$ cat src/rtl/div_pkg.sv
`default_nettype none
// ============================================================================
//  Module      : div_pkg
//  Description : Shared constants and types for the sequential divider:
//                default operand width, step-counter width and the
//                2-bit controller state encoding.
//  Revision    : 1.0 - initial release
// ============================================================================
package div_pkg;

    // Default operand/result width for the HI/LO divide path
    localparam int DIV_WIDTH = 32;

    // Step counter only has to reach DIV_WIDTH-1
    localparam int DIV_CNT_W = $clog2(DIV_WIDTH);

    // Controller state encoding (explicit 2-bit)
    localparam logic [1:0] c_st_idle = 2'd0;
    localparam logic [1:0] c_st_calc = 2'd1;
    localparam logic [1:0] c_st_fix  = 2'd2;

    typedef enum logic [1:0] {
        ST_IDLE = c_st_idle,
        ST_CALC = c_st_calc,
        ST_FIX  = c_st_fix
    } div_state_t;

endpackage : div_pkg
`default_nettype wire

$ cat src/rtl/div_step.sv
`default_nettype none
// ============================================================================
//  Module      : div_step
//  Description : One combinational restoring-division step. Shifts {A,Q}
//                left by one, trial-subtracts M from the new A and keeps the
//                difference only when it is non-negative.
//  Revision    : 1.0 - initial release
// ============================================================================
module div_step
    import div_pkg::*;
#(
    parameter int WIDTH = DIV_WIDTH
) (
    input  logic [WIDTH-1:0] i_a,
    input  logic [WIDTH-1:0] i_q,
    input  logic [WIDTH-1:0] i_m,
    output logic [WIDTH-1:0] o_a,
    output logic [WIDTH-1:0] o_q
);

    // Partial remainder after the shift; needs one extra bit because 2A+1
    // can exceed WIDTH bits before the subtract.
    logic [WIDTH:0] w_shift;
    logic [WIDTH:0] w_diff;

    assign w_shift = {i_a, i_q[WIDTH-1]};

    // A < M holds before every step, so the trial result always lies in
    // (-2^WIDTH, 2^WIDTH) and its top bit is a clean sign bit.
    assign w_diff = w_shift - {1'b0, i_m};

    // Restore or commit depending on the sign of the trial subtraction
    always_comb begin
        o_a = w_shift[WIDTH-1:0];
        o_q = {i_q[WIDTH-2:0], 1'b0};
        if (!w_diff[WIDTH]) begin
            o_a = w_diff[WIDTH-1:0];
            o_q = {i_q[WIDTH-2:0], 1'b1};
        end
    end

endmodule : div_step
`default_nettype wire

$ cat src/rtl/div_seq.sv
`default_nettype none
// ============================================================================
//  Module      : div_seq
//  Description : Multi-cycle signed/unsigned restoring divider for the HI/LO
//                path. One quotient bit per clock; quotient on lo, remainder
//                on hi, one-cycle done pulse. Divide-by-zero runs full
//                latency and returns lo=all-ones, hi=dividend.
//  Revision    : 1.0 - initial release
// ============================================================================
module div_seq
    import div_pkg::*;
#(
    parameter int WIDTH = DIV_WIDTH
) (
    input  logic             clk,
    input  logic             clr,
    input  logic             start,
    input  logic             is_signed,
    input  logic [WIDTH-1:0] dividend,
    input  logic [WIDTH-1:0] divisor,
    output logic             busy,
    output logic             done,
    output logic [WIDTH-1:0] lo,
    output logic [WIDTH-1:0] hi,
    output logic             div_by_zero
);

    localparam int               CNT_W  = $clog2(WIDTH);
    localparam logic [CNT_W-1:0] c_last = CNT_W'(WIDTH - 1);

    div_state_t       r_state;
    logic [CNT_W-1:0] r_cnt;
    logic [WIDTH-1:0] r_a;
    logic [WIDTH-1:0] r_q;
    logic [WIDTH-1:0] r_m;
    logic [WIDTH-1:0] r_orig;
    logic             r_neg_q;
    logic             r_neg_r;
    logic             r_zero;
    logic             r_busy;
    logic             r_done;
    logic [WIDTH-1:0] r_lo;
    logic [WIDTH-1:0] r_hi;
    logic             r_dbz;

    logic             w_dvd_neg;
    logic             w_dvs_neg;
    logic [WIDTH-1:0] w_dvd_mag;
    logic [WIDTH-1:0] w_dvs_mag;
    logic [WIDTH-1:0] w_a_nxt;
    logic [WIDTH-1:0] w_q_nxt;

    // Operand magnitudes; the most-negative value maps onto 2^(WIDTH-1)
    // which is representable once treated as unsigned.
    assign w_dvd_neg = is_signed & dividend[WIDTH-1];
    assign w_dvs_neg = is_signed & divisor[WIDTH-1];
    assign w_dvd_mag = w_dvd_neg ? (~dividend + 1'b1) : dividend;
    assign w_dvs_mag = w_dvs_neg ? (~divisor + 1'b1)  : divisor;

    div_step #(
        .WIDTH (WIDTH)
    ) u_step (
        .i_a (r_a),
        .i_q (r_q),
        .i_m (r_m),
        .o_a (w_a_nxt),
        .o_q (w_q_nxt)
    );

    // Controller FSM: operand capture, iteration, sign fix-up and results
    always_ff @(posedge clk or negedge clr) begin
        if (!clr) begin
            r_state <= ST_IDLE;
            r_cnt   <= '0;
            r_a     <= '0;
            r_q     <= '0;
            r_m     <= '0;
            r_orig  <= '0;
            r_neg_q <= 1'b0;
            r_neg_r <= 1'b0;
            r_zero  <= 1'b0;
            r_busy  <= 1'b0;
            r_done  <= 1'b0;
            r_lo    <= '0;
            r_hi    <= '0;
            r_dbz   <= 1'b0;
        end else begin
            r_done <= 1'b0;
            case (r_state)
                ST_IDLE: begin
                    if (start) begin
                        r_a     <= '0;
                        r_q     <= w_dvd_mag;
                        r_m     <= w_dvs_mag;
                        r_orig  <= dividend;
                        r_neg_q <= w_dvd_neg ^ w_dvs_neg;
                        r_neg_r <= w_dvd_neg;
                        r_zero  <= (divisor == '0);
                        r_cnt   <= '0;
                        r_busy  <= 1'b1;
                        r_state <= ST_CALC;
                    end
                end
                ST_CALC: begin
                    r_a   <= w_a_nxt;
                    r_q   <= w_q_nxt;
                    r_cnt <= r_cnt + 1'b1;
                    if (r_cnt == c_last) begin
                        r_state <= ST_FIX;
                    end
                end
                ST_FIX: begin
                    // A zero divisor overrides whatever the datapath produced
                    if (r_zero) begin
                        r_lo  <= '1;
                        r_hi  <= r_orig;
                        r_dbz <= 1'b1;
                    end else begin
                        r_lo  <= r_neg_q ? (~r_q + 1'b1) : r_q;
                        r_hi  <= r_neg_r ? (~r_a + 1'b1) : r_a;
                        r_dbz <= 1'b0;
                    end
                    r_done  <= 1'b1;
                    r_busy  <= 1'b0;
                    r_state <= ST_IDLE;
                end
                default: begin
                    r_busy  <= 1'b0;
                    r_state <= ST_IDLE;
                end
            endcase
        end
    end

    assign busy        = r_busy;
    assign done        = r_done;
    assign lo          = r_lo;
    assign hi          = r_hi;
    assign div_by_zero = r_dbz;

endmodule : div_seq
`default_nettype wire

$ cat config.mk
export PLATFORM = ihp-sg13g2
export DESIGN_NAME = div_seq
export DESIGN_NICKNAME = d
export VERILOG_FILES = /design/src/rtl/div_pkg.sv /design/src/rtl/div_step.sv /design/src/rtl/div_seq.sv
export SDC_FILE = /design/constraint.sdc
export NUM_CORES = 1
export LEC_CHECK = 0
export ABC_AREA = 1
export BUFFER_PORTS_ARGS = -buffer_cell sg13g2_buf_2
export CAP_MARGIN = 20
export CORE_UTILIZATION = 54
export DETAILED_ROUTE_END_ITERATION = 16
export PLACE_DENSITY = 0.79
export SLEW_MARGIN = 15
export SYNTH_ARGS = -nofsm -noshare
export SYNTH_HDL_FRONTEND = slang
export SYNTH_HIERARCHICAL = 1
export SYNTH_SLANG_ARGS = --single-unit
$ cat constraint.sdc
create_clock -name clk -period 2.9 [get_ports clk]
set_input_delay 0.145 -clock clk [delete_from_list [all_inputs] [get_ports clk]]
set_output_delay 0.145 -clock clk [all_outputs]
set_load 0.01 [all_outputs]
==> results of run 1 <==
[cells in the final DEF (no fill, tap or decap), types with 12 or more instances in the layout]
cell type  count
nor2_1       159
nand2_1      207
a21oi_1      115
nand2_2       37
buf_16        29
nand2b_1      15
nor2_2        15
buf_1        629
xnor2_1      113
a21o_1        40
xor2_1        15
buf_8         12
a22oi_1       75
inv_1        220
nand3_1       80
o21ai_1      175
buf_2        148
dfrbpq_1     201
nor3_1        13
[repair_timing]
| item | in CTS | in global routing |
|---|---|---|
| gates resized for setup | 10 | 39 |
| pin swaps | 4 | 16 |
| setup buffers | 406 | 78 |
| endpoints found under the setup margin | 33 | 33 |
[cells by family after synthesis]
logic type                Yosys count
and+or+nand+nor                   564
DFF                               205
muxes                               5
buffers and inverters             333
AOI/OAI and AO/OA                 407
xor gates and xnor gates          128
[final cells by class]
| cell class | count | area (um^2) | area share |
|---|---|---|---|
| multi-input combinational | 1104 | 10590 | 0.3593 |
| sequential | 205 | 10050 | 0.3411 |
| timing repair buffer | 787 | 6138 | 0.2083 |
| clock buffer | 34 | 1412 | 0.04791 |
| inverter | 229 | 1277 | 0.04335 |
[power by group through the flow]
stage | clock network [mW] | logic (mW) | registers (mW)
after floorplan | 0 | 3.41 | 6.07
after global placement | 0 | 4.26 | 6.17
after detailed placement | 0 | 4.41 | 6.19
after CTS | 2.35 | 5.14 | 6.17
after global routing | 2.48 | 6.67 | 6.33
final | 2.37 | 6.23 | 6.24
[state kept, by name, indices dropped and copies added (netlist names)]
| name | cells |
|---|---|
| r_a | 32 |
| r_cnt | 5 |
| lo | 32 |
| r_m | 32 |
| r_neg_q | 1 |
| r_neg_r | 1 |
| r_state | 2 |
| r_orig | 32 |
| div_by_zero | 1 |
| r_zero | 1 |
| busy | 1 |
| hi | 32 |
| r_q | 32 |
| done | 1 |
[stage by stage]
step	hold slack, ns	cell area [um^2]	setup slack (ns)	setup TNS (ns)
2_1_floorplan	0.2420	22920	0.1513	0
3_3_place_gp	0.2776	24510	-0.08136	-0.1211
3_5_place_dp	0.2888	24510	-0.1960	-3.194
4_1_cts	0.01420	28920	-0.08391	-1.677
5_1_grt	0.003227	29460	-1.287	-38.23
6_report	0.02319	29460	-1.137	-33.84
[how the worst max path moves through the flow]
stage | start | end
floorplan | r_a[0] | r_a[17]
global placement | r_a[0] | r_a[31]
detailed placement | r_a[0] | r_a[31]
CTS | r_a[0] | r_a[0]
global route | r_a[1] | r_a[8]
finish | r_a[1] | r_a[26]
[layer usage]
| metal | part of all wire | GRT usage |
|---|---|---|
| Metal3 | 0.36 | 0.1832 |
| Metal4 | 0.18 | 0.05638 |
| Metal2 | 0.45 | 0.3597 |
| Metal5 | 0.0056 | 0.0008389 |
[worst min-delay path: cells and delay by family]
family,cells,cell delay [ns]
compound gates,1,0.05
buf+inv,2,0.10
==> results.json, run 1 <==
{
  "switching_share": 0.3488,
  "yosysUniqueCellTypes": 34,
  "via_count": 15140,
  "clk_pin_slew_worst_paths_ns": 0.03,
  "fin_util": 0.7026,
  "finalSetupViolCount": 33,
  "cts_root_buffer": "buf_8",
  "drt-metal2-wl_um": 30590,
  "max_slew.worst_pin.slew_ns": 0.4067,
  "status": "complete, but fails checks",
  "drtPass1Iterations": 5,
  "dp_hpwl_um": 36060,
  "fillers": 1833,
  "switchingPower_mw": 5.175,
  "crit_type": "register to register",
  "cp_slowest_cell": "dfrbpq_2",
  "avgSynthCellArea_um2": 13.96,
  "leakage_nw": 1004,
  "slowest_delay_ns": 0.20,
  "critPathMaxFanout": 3,
  "fanout_violations": 0,
  "worst-path-buf-inv": 15,
  "synth_compound_area_frac": 0.1737,
  "yosysTopAreaCell": "dfrbpq_1",
  "synth_seq_area_share": 0.4381,
  "min_period_over_period": 1.392,
  "coreArea_um2": 41930,
  "fmaxAchievable_mhz": 247.7,
  "required_ns": 3.06,
  "r2r_setup_slack_ns": -1.14,
  "vias_per_cell": 6.417,
  "taps": 0,
  "comb_power_share": 0.420,
  "synthTopCellsByArea": "dfrbpq_1 (44%), nand2_1 (7.2%), xnor2_1 (7.2%)",
  "antenna_cells": 0,
  "drc": 0,
  "violations": "negative setup slack",
  "seq_power_share": 0.420,
  "syn_nets": 1710,
  "grt_pass1_wl_um": 97170,
  "wl_metal3_um": 24400,
  "clock_latency_ns": 0.31,
  "synthMuxAreaShare": 0.003958,
  "die_x_um": 241.0,
  "hold_path_startpoint": "dividend[4]",
  "syn_inst": 1642,
  "dp_cells": 1866,
  "clock_power_share": 0.160,
  "grt_max_degree": 9,
  "yosysTopAreaCellShare": 0.4381,
  "cts-htree-levels": 2,
  "cts.sinks": 205,
  "dieHeight_um": 241.0,
  "netlist_area_um2": 22920,
  "drive_above_1_share": 0.1145,
  "layout.nets": 2426,
  "antenna_found_initial": 0,
  "finalMaxSlewViolations": 0,
  "area_delta_synth_final_pct": 28.52,
  "arrival_ns": 4.20,
  "peakVddDrop_uv": 24190,
  "yosys_warnings": 4,
  "synthMostInstantiatedCell": "nand2_1",
  "rsz0062_at_grt": "yes",
  "yosys.area_share.simple": 0.1999,
  "gr-total-overflow": 0,
  "ios": 135,
  "cp.depth": 43,
  "synth_comb_area_leader": "simple AND/OR/NAND/NOR gates",
  "synth-seq-cells": 205,
  "min_to": "r_orig[4]",
  "rows": 54,
  "cts-buffers-inserted": 31,
  "maxCapViolations": 0,
  "hold_buffers": 0,
  "rr_worst_depth": 43,
  "drt.antenna.violating_nets": 0,
  "min_period_ns": 4.037,
  "wl_per_cell_um": 28.64,
  "worstHoldPathType": "input port to register",
  "grt_pass1_vias": 13940,
  "numPortBuffers": 134,
  "fin_skew_ns": 0.01705,
  "final_cells": 2359,
  "path_delay_family": "simple AND/OR/NAND/NOR gates",
  "reg2reg_to": "r_a[26]",
  "post-route-worst-setup-slack_ns": -1.137,
  "die_area_um2": 58100,
  "internal-power_mw": 9.662,
  "gp_congestion": 0.4854,
  "wl_metal4_um": 12180,
  "synth_flop_cell": "dfrbpq_1",
  "cp_common_cell": "buf_1",
  "cts_tree": "built",
  "power_density_nw_per_um2": 503.6,
  "relSlewSlack": 0.8378,
  "finalHoldViolCount": 0,
  "wl_um": 67550,
  "synth_top_cells_by_count": "nand2_1 (226), inv_1 (222), dfrbpq_1 (205)",
  "cp-start-kind": "register",
  "r2r-start": "r_a[1]",
  "clk_path_buf_depth": 3,
  "hold_path_depth": 3,
  "track_usage": 0.1436,
  "p_total_mw": 14.84,
  "end_kind": "register",
  "synthXorXnorAreaFrac": 0.08105,
  "initial_utilization": 0.5467,
  "drt_iter0_drc": 1507
}
(Power assumes the default switching activity.)
==> inputs of run 2 (changes only) <==
--- a/config.mk
+++ b/config.mk
@@ -14,5 +14,4 @@
 export SLEW_MARGIN = 15
 export SYNTH_ARGS = -nofsm -noshare
 export SYNTH_HDL_FRONTEND = slang
-export SYNTH_HIERARCHICAL = 1
 export SYNTH_SLANG_ARGS = --single-unit
==> run 2 against run 1 <==
- the flow still finishes with violations (negative setup slack)
- cell count decreased by 16%
- routed wire length shrank 28%
- area after synthesis rose by 0.51%
- clock skew down 0.0048 ns
- synthesized cell count decreased by 5.8%
- clock-buffer cell count is the same
- critical path depth fell by 3
- sequential share of layout area up 2.5 points
- die area up 0.44%
==> results.json, run 2 <==
{
  "status": "complete, but fails checks",
  "violations": "negative setup slack",
  "taps": 0,
  "r2r-start": "r_a[0]",
  "synth_flop_cell": "dfrbpq_1",
  "vias_per_cell": 6.059,
  "dp_hpwl_um": 35910,
  "cts_tree": "built",
  "layout.nets": 2058,
  "wl_per_cell_um": 24.55,
  "post-route-worst-setup-slack_ns": -0.4875,
  "comb_power_share": 0.404,
  "final_common_cell": "buf_1",
  "relSlewSlack": 0.8367,
  "avgSynthCellArea_um2": 14.90,
  "hold_path_depth": 3,
  "peakVddDrop_uv": 10310,
  "switching_share": 0.3253,
  "switchingPower_mw": 4.729,
  "gp_congestion": 0.5076,
  "worstHoldPathType": "input port to register",
  "max_slew.worst_pin.slew_ns": 0.4094,
  "synth-seq-cells": 205,
  "rsz0062_at_grt": "yes",
  "cp-start-kind": "register",
  "slowest_delay_ns": 0.21,
  "arrival_ns": 3.58,
  "syn_inst": 1546,
  "fmaxAchievable_mhz": 295.2,
  "min_to": "r_orig[5]",
  "gr-total-overflow": 0,
  "finalSetupViolCount": 36,
  "seq_power_share": 0.435,
  "dieHeight_um": 241.6,
  "final_cell_mix": "buf_1 (345), dfrbpq_1 (201), inv_1 (172)",
  "clk_pin_slew_worst_paths_ns": 0.03,
  "yosysTopAreaCell": "dfrbpq_1",
  "leakage_nw": 1118,
  "drt_iter0_drc": 745,
  "track_usage": 0.1071,
  "cp_slowest_cell": "dfrbpq_2",
  "clk_path_buf_depth": 3,
  "wl_metal4_um": 3301,
  "hold_path_startpoint": "dividend[5]",
  "clock_latency_ns": 0.31,
  "setup_tns_ns": -11.75,
  "numPortBuffers": 134,
  "grt_max_degree": 9,
  "area_delta_synth_final_pct": 19.20,
  "reg2reg_to": "r_a[31]",
  "ios": 135,
  "syn_nets": 1614,
  "rr_worst_depth": 40,
  "drt.antenna.violating_nets": 0,
  "drive_above_1_share": 0.1763,
  "synthTopCellsByArea": "dfrbpq_1 (44%), xnor2_1 (8.3%), o21ai_1 (5.9%)",
  "synthMostInstantiatedCell": "dfrbpq_1",
  "cp_common_cell": "nand2_2",
  "clock_power_share": 0.161,
  "netlist_area_um2": 23040,
  "min_period_ns": 3.387,
  "maxCapViolations": 0,
  "fanout_violations": 0,
  "initial_utilization": 0.5482,
  "antenna_cells": 0,
  "finalMaxSlewViolations": 0,
  "fin_util": 0.6535,
  "finalHoldViolCount": 0,
  "grt_pass1_wl_um": 74610,
  "grt_pass1_vias": 11400,
  "via_count": 12060,
  "cts-htree-levels": 2,
  "internal-power_mw": 9.808,
  "cts.sinks": 205,
  "rows": 54,
  "yosys_warnings": 1,
  "end_kind": "register",
  "antenna_found_initial": 0,
  "die_area_um2": 58360,
  "yosysTopAreaCellShare": 0.4359,
  "r2r_setup_slack_ns": -0.49,
  "drt-metal2-wl_um": 25500,
  "cts_root_buffer": "buf_8",
  "drc": 0,
  "required_ns": 3.09,
  "coreArea_um2": 42030,
  "critPathMaxFanout": 3,
  "drtPass1Iterations": 4,
  "synth_top_cells_by_count": "dfrbpq_1 (205), inv_1 (184), nand2_1 (167)",
  "synth_seq_area_share": 0.4359,
  "min_period_over_period": 1.168,
  "power_density_nw_per_um2": 529.3,
  "crit_type": "register to register",
  "yosysUniqueCellTypes": 29,
  "wl_um": 48880,
  "die_x_um": 241.6,
  "fin_skew_ns": 0.01227,
  "cts-buffers-inserted": 31,
  "wl_metal3_um": 20080
}
[run 2: cell count changes after synthesis, sizes merged, moves of 20 or more]
cell    before  now
a21oi      116  170
inv        229  192
a21o        40    6
nand3       80   48
nand2      244  214
o21ai      175  151
nand2b      18   38
[run 2: power groups by stage]
stage / clock [mW] / sequential (mW) / combinational (mW)
finish: 2.35 / 6.32 / 5.87
global route: 2.46 / 6.44 / 6.45
CTS: 2.36 / 6.30 / 5.34
detailed placement: 0 / 6.32 / 4.98
global placement: 0 / 6.29 / 4.81
floorplan: 0 / 6.11 / 4.14
[run 2: metrics by stage]
step	worst slack, ns	hold slack (ns)	cell area (um^2)	std cells	power, mW
final	-0.4875	0.04827	27470	1991	14.54
after global routing	-0.7329	0.02361	27470	1991	15.35
after CTS	-0.1222	0.02544	26830	1958	14.01
after detailed placement	-0.2108	0.2893	24490	1809	11.29
after global placement	-0.09118	0.2868	24490	1809	11.09
after floorplan	0.04021	0.2420	23040	1546	10.25
[run 2: layout make-up]
class,instances,area [um^2]
fill,1994,14560
multi-input combinational,1055,10540
sequential,205,10050
timing repair buffer,505,4351
clock buffer,34,1412
inverter,192,1118
[run 2: worst max-delay path by stage]
stage / start / endpoint / slack [ns]
floorplan: r_a[0] / r_a[12] / 0.04
global placement: r_a[0] / r_a[18] / -0.09
detailed placement: divisor[1] / r_zero / -0.21
CTS: r_a[0] / r_a[21] / -0.12
global route: r_a[0] / r_a[31] / -0.73
finish: r_a[0] / r_a[31] / -0.49
[run 2: worst max-delay path: cells and delay by family (launching register included)]
| family | cells | cell delay, ns |
|---|---|---|
| DFF | 1 | 0.21 |
| buffers and inverters | 4 | 0.31 |
| and+or+nand+nor | 35 | 2.68 |
| AOI/OAI and AO/OA | 1 | 0.05 |
[run 2: logic make-up after synthesis]
logic type,share of synthesized area
buffers and inverters,0.1122
AOI/OAI and AO/OA,0.1761
and+or+nand+nor,0.1788
DFF,0.4359
xor gates and xnor gates,0.09072
muxes,0.006300
[run 2: metal layers]
metal	part of all wire	vias to the layer above	global-route usage
Metal2	0.52	5447	0.2757
Metal1	-	6094	-
Metal4	0.068	2	0.004717
Metal5	0	-	0
Metal3	0.41	520	0.1603
[run 2: timing repair]
| item | CTS | global route |
|---|---|---|
| gates resized for setup | 14 | 70 |
| endpoints found under the setup margin | 35 | 58 |
| pin swaps | 1 | 40 |
| setup buffers | 115 | 48 |
| hold buffers | 0 | 0 |
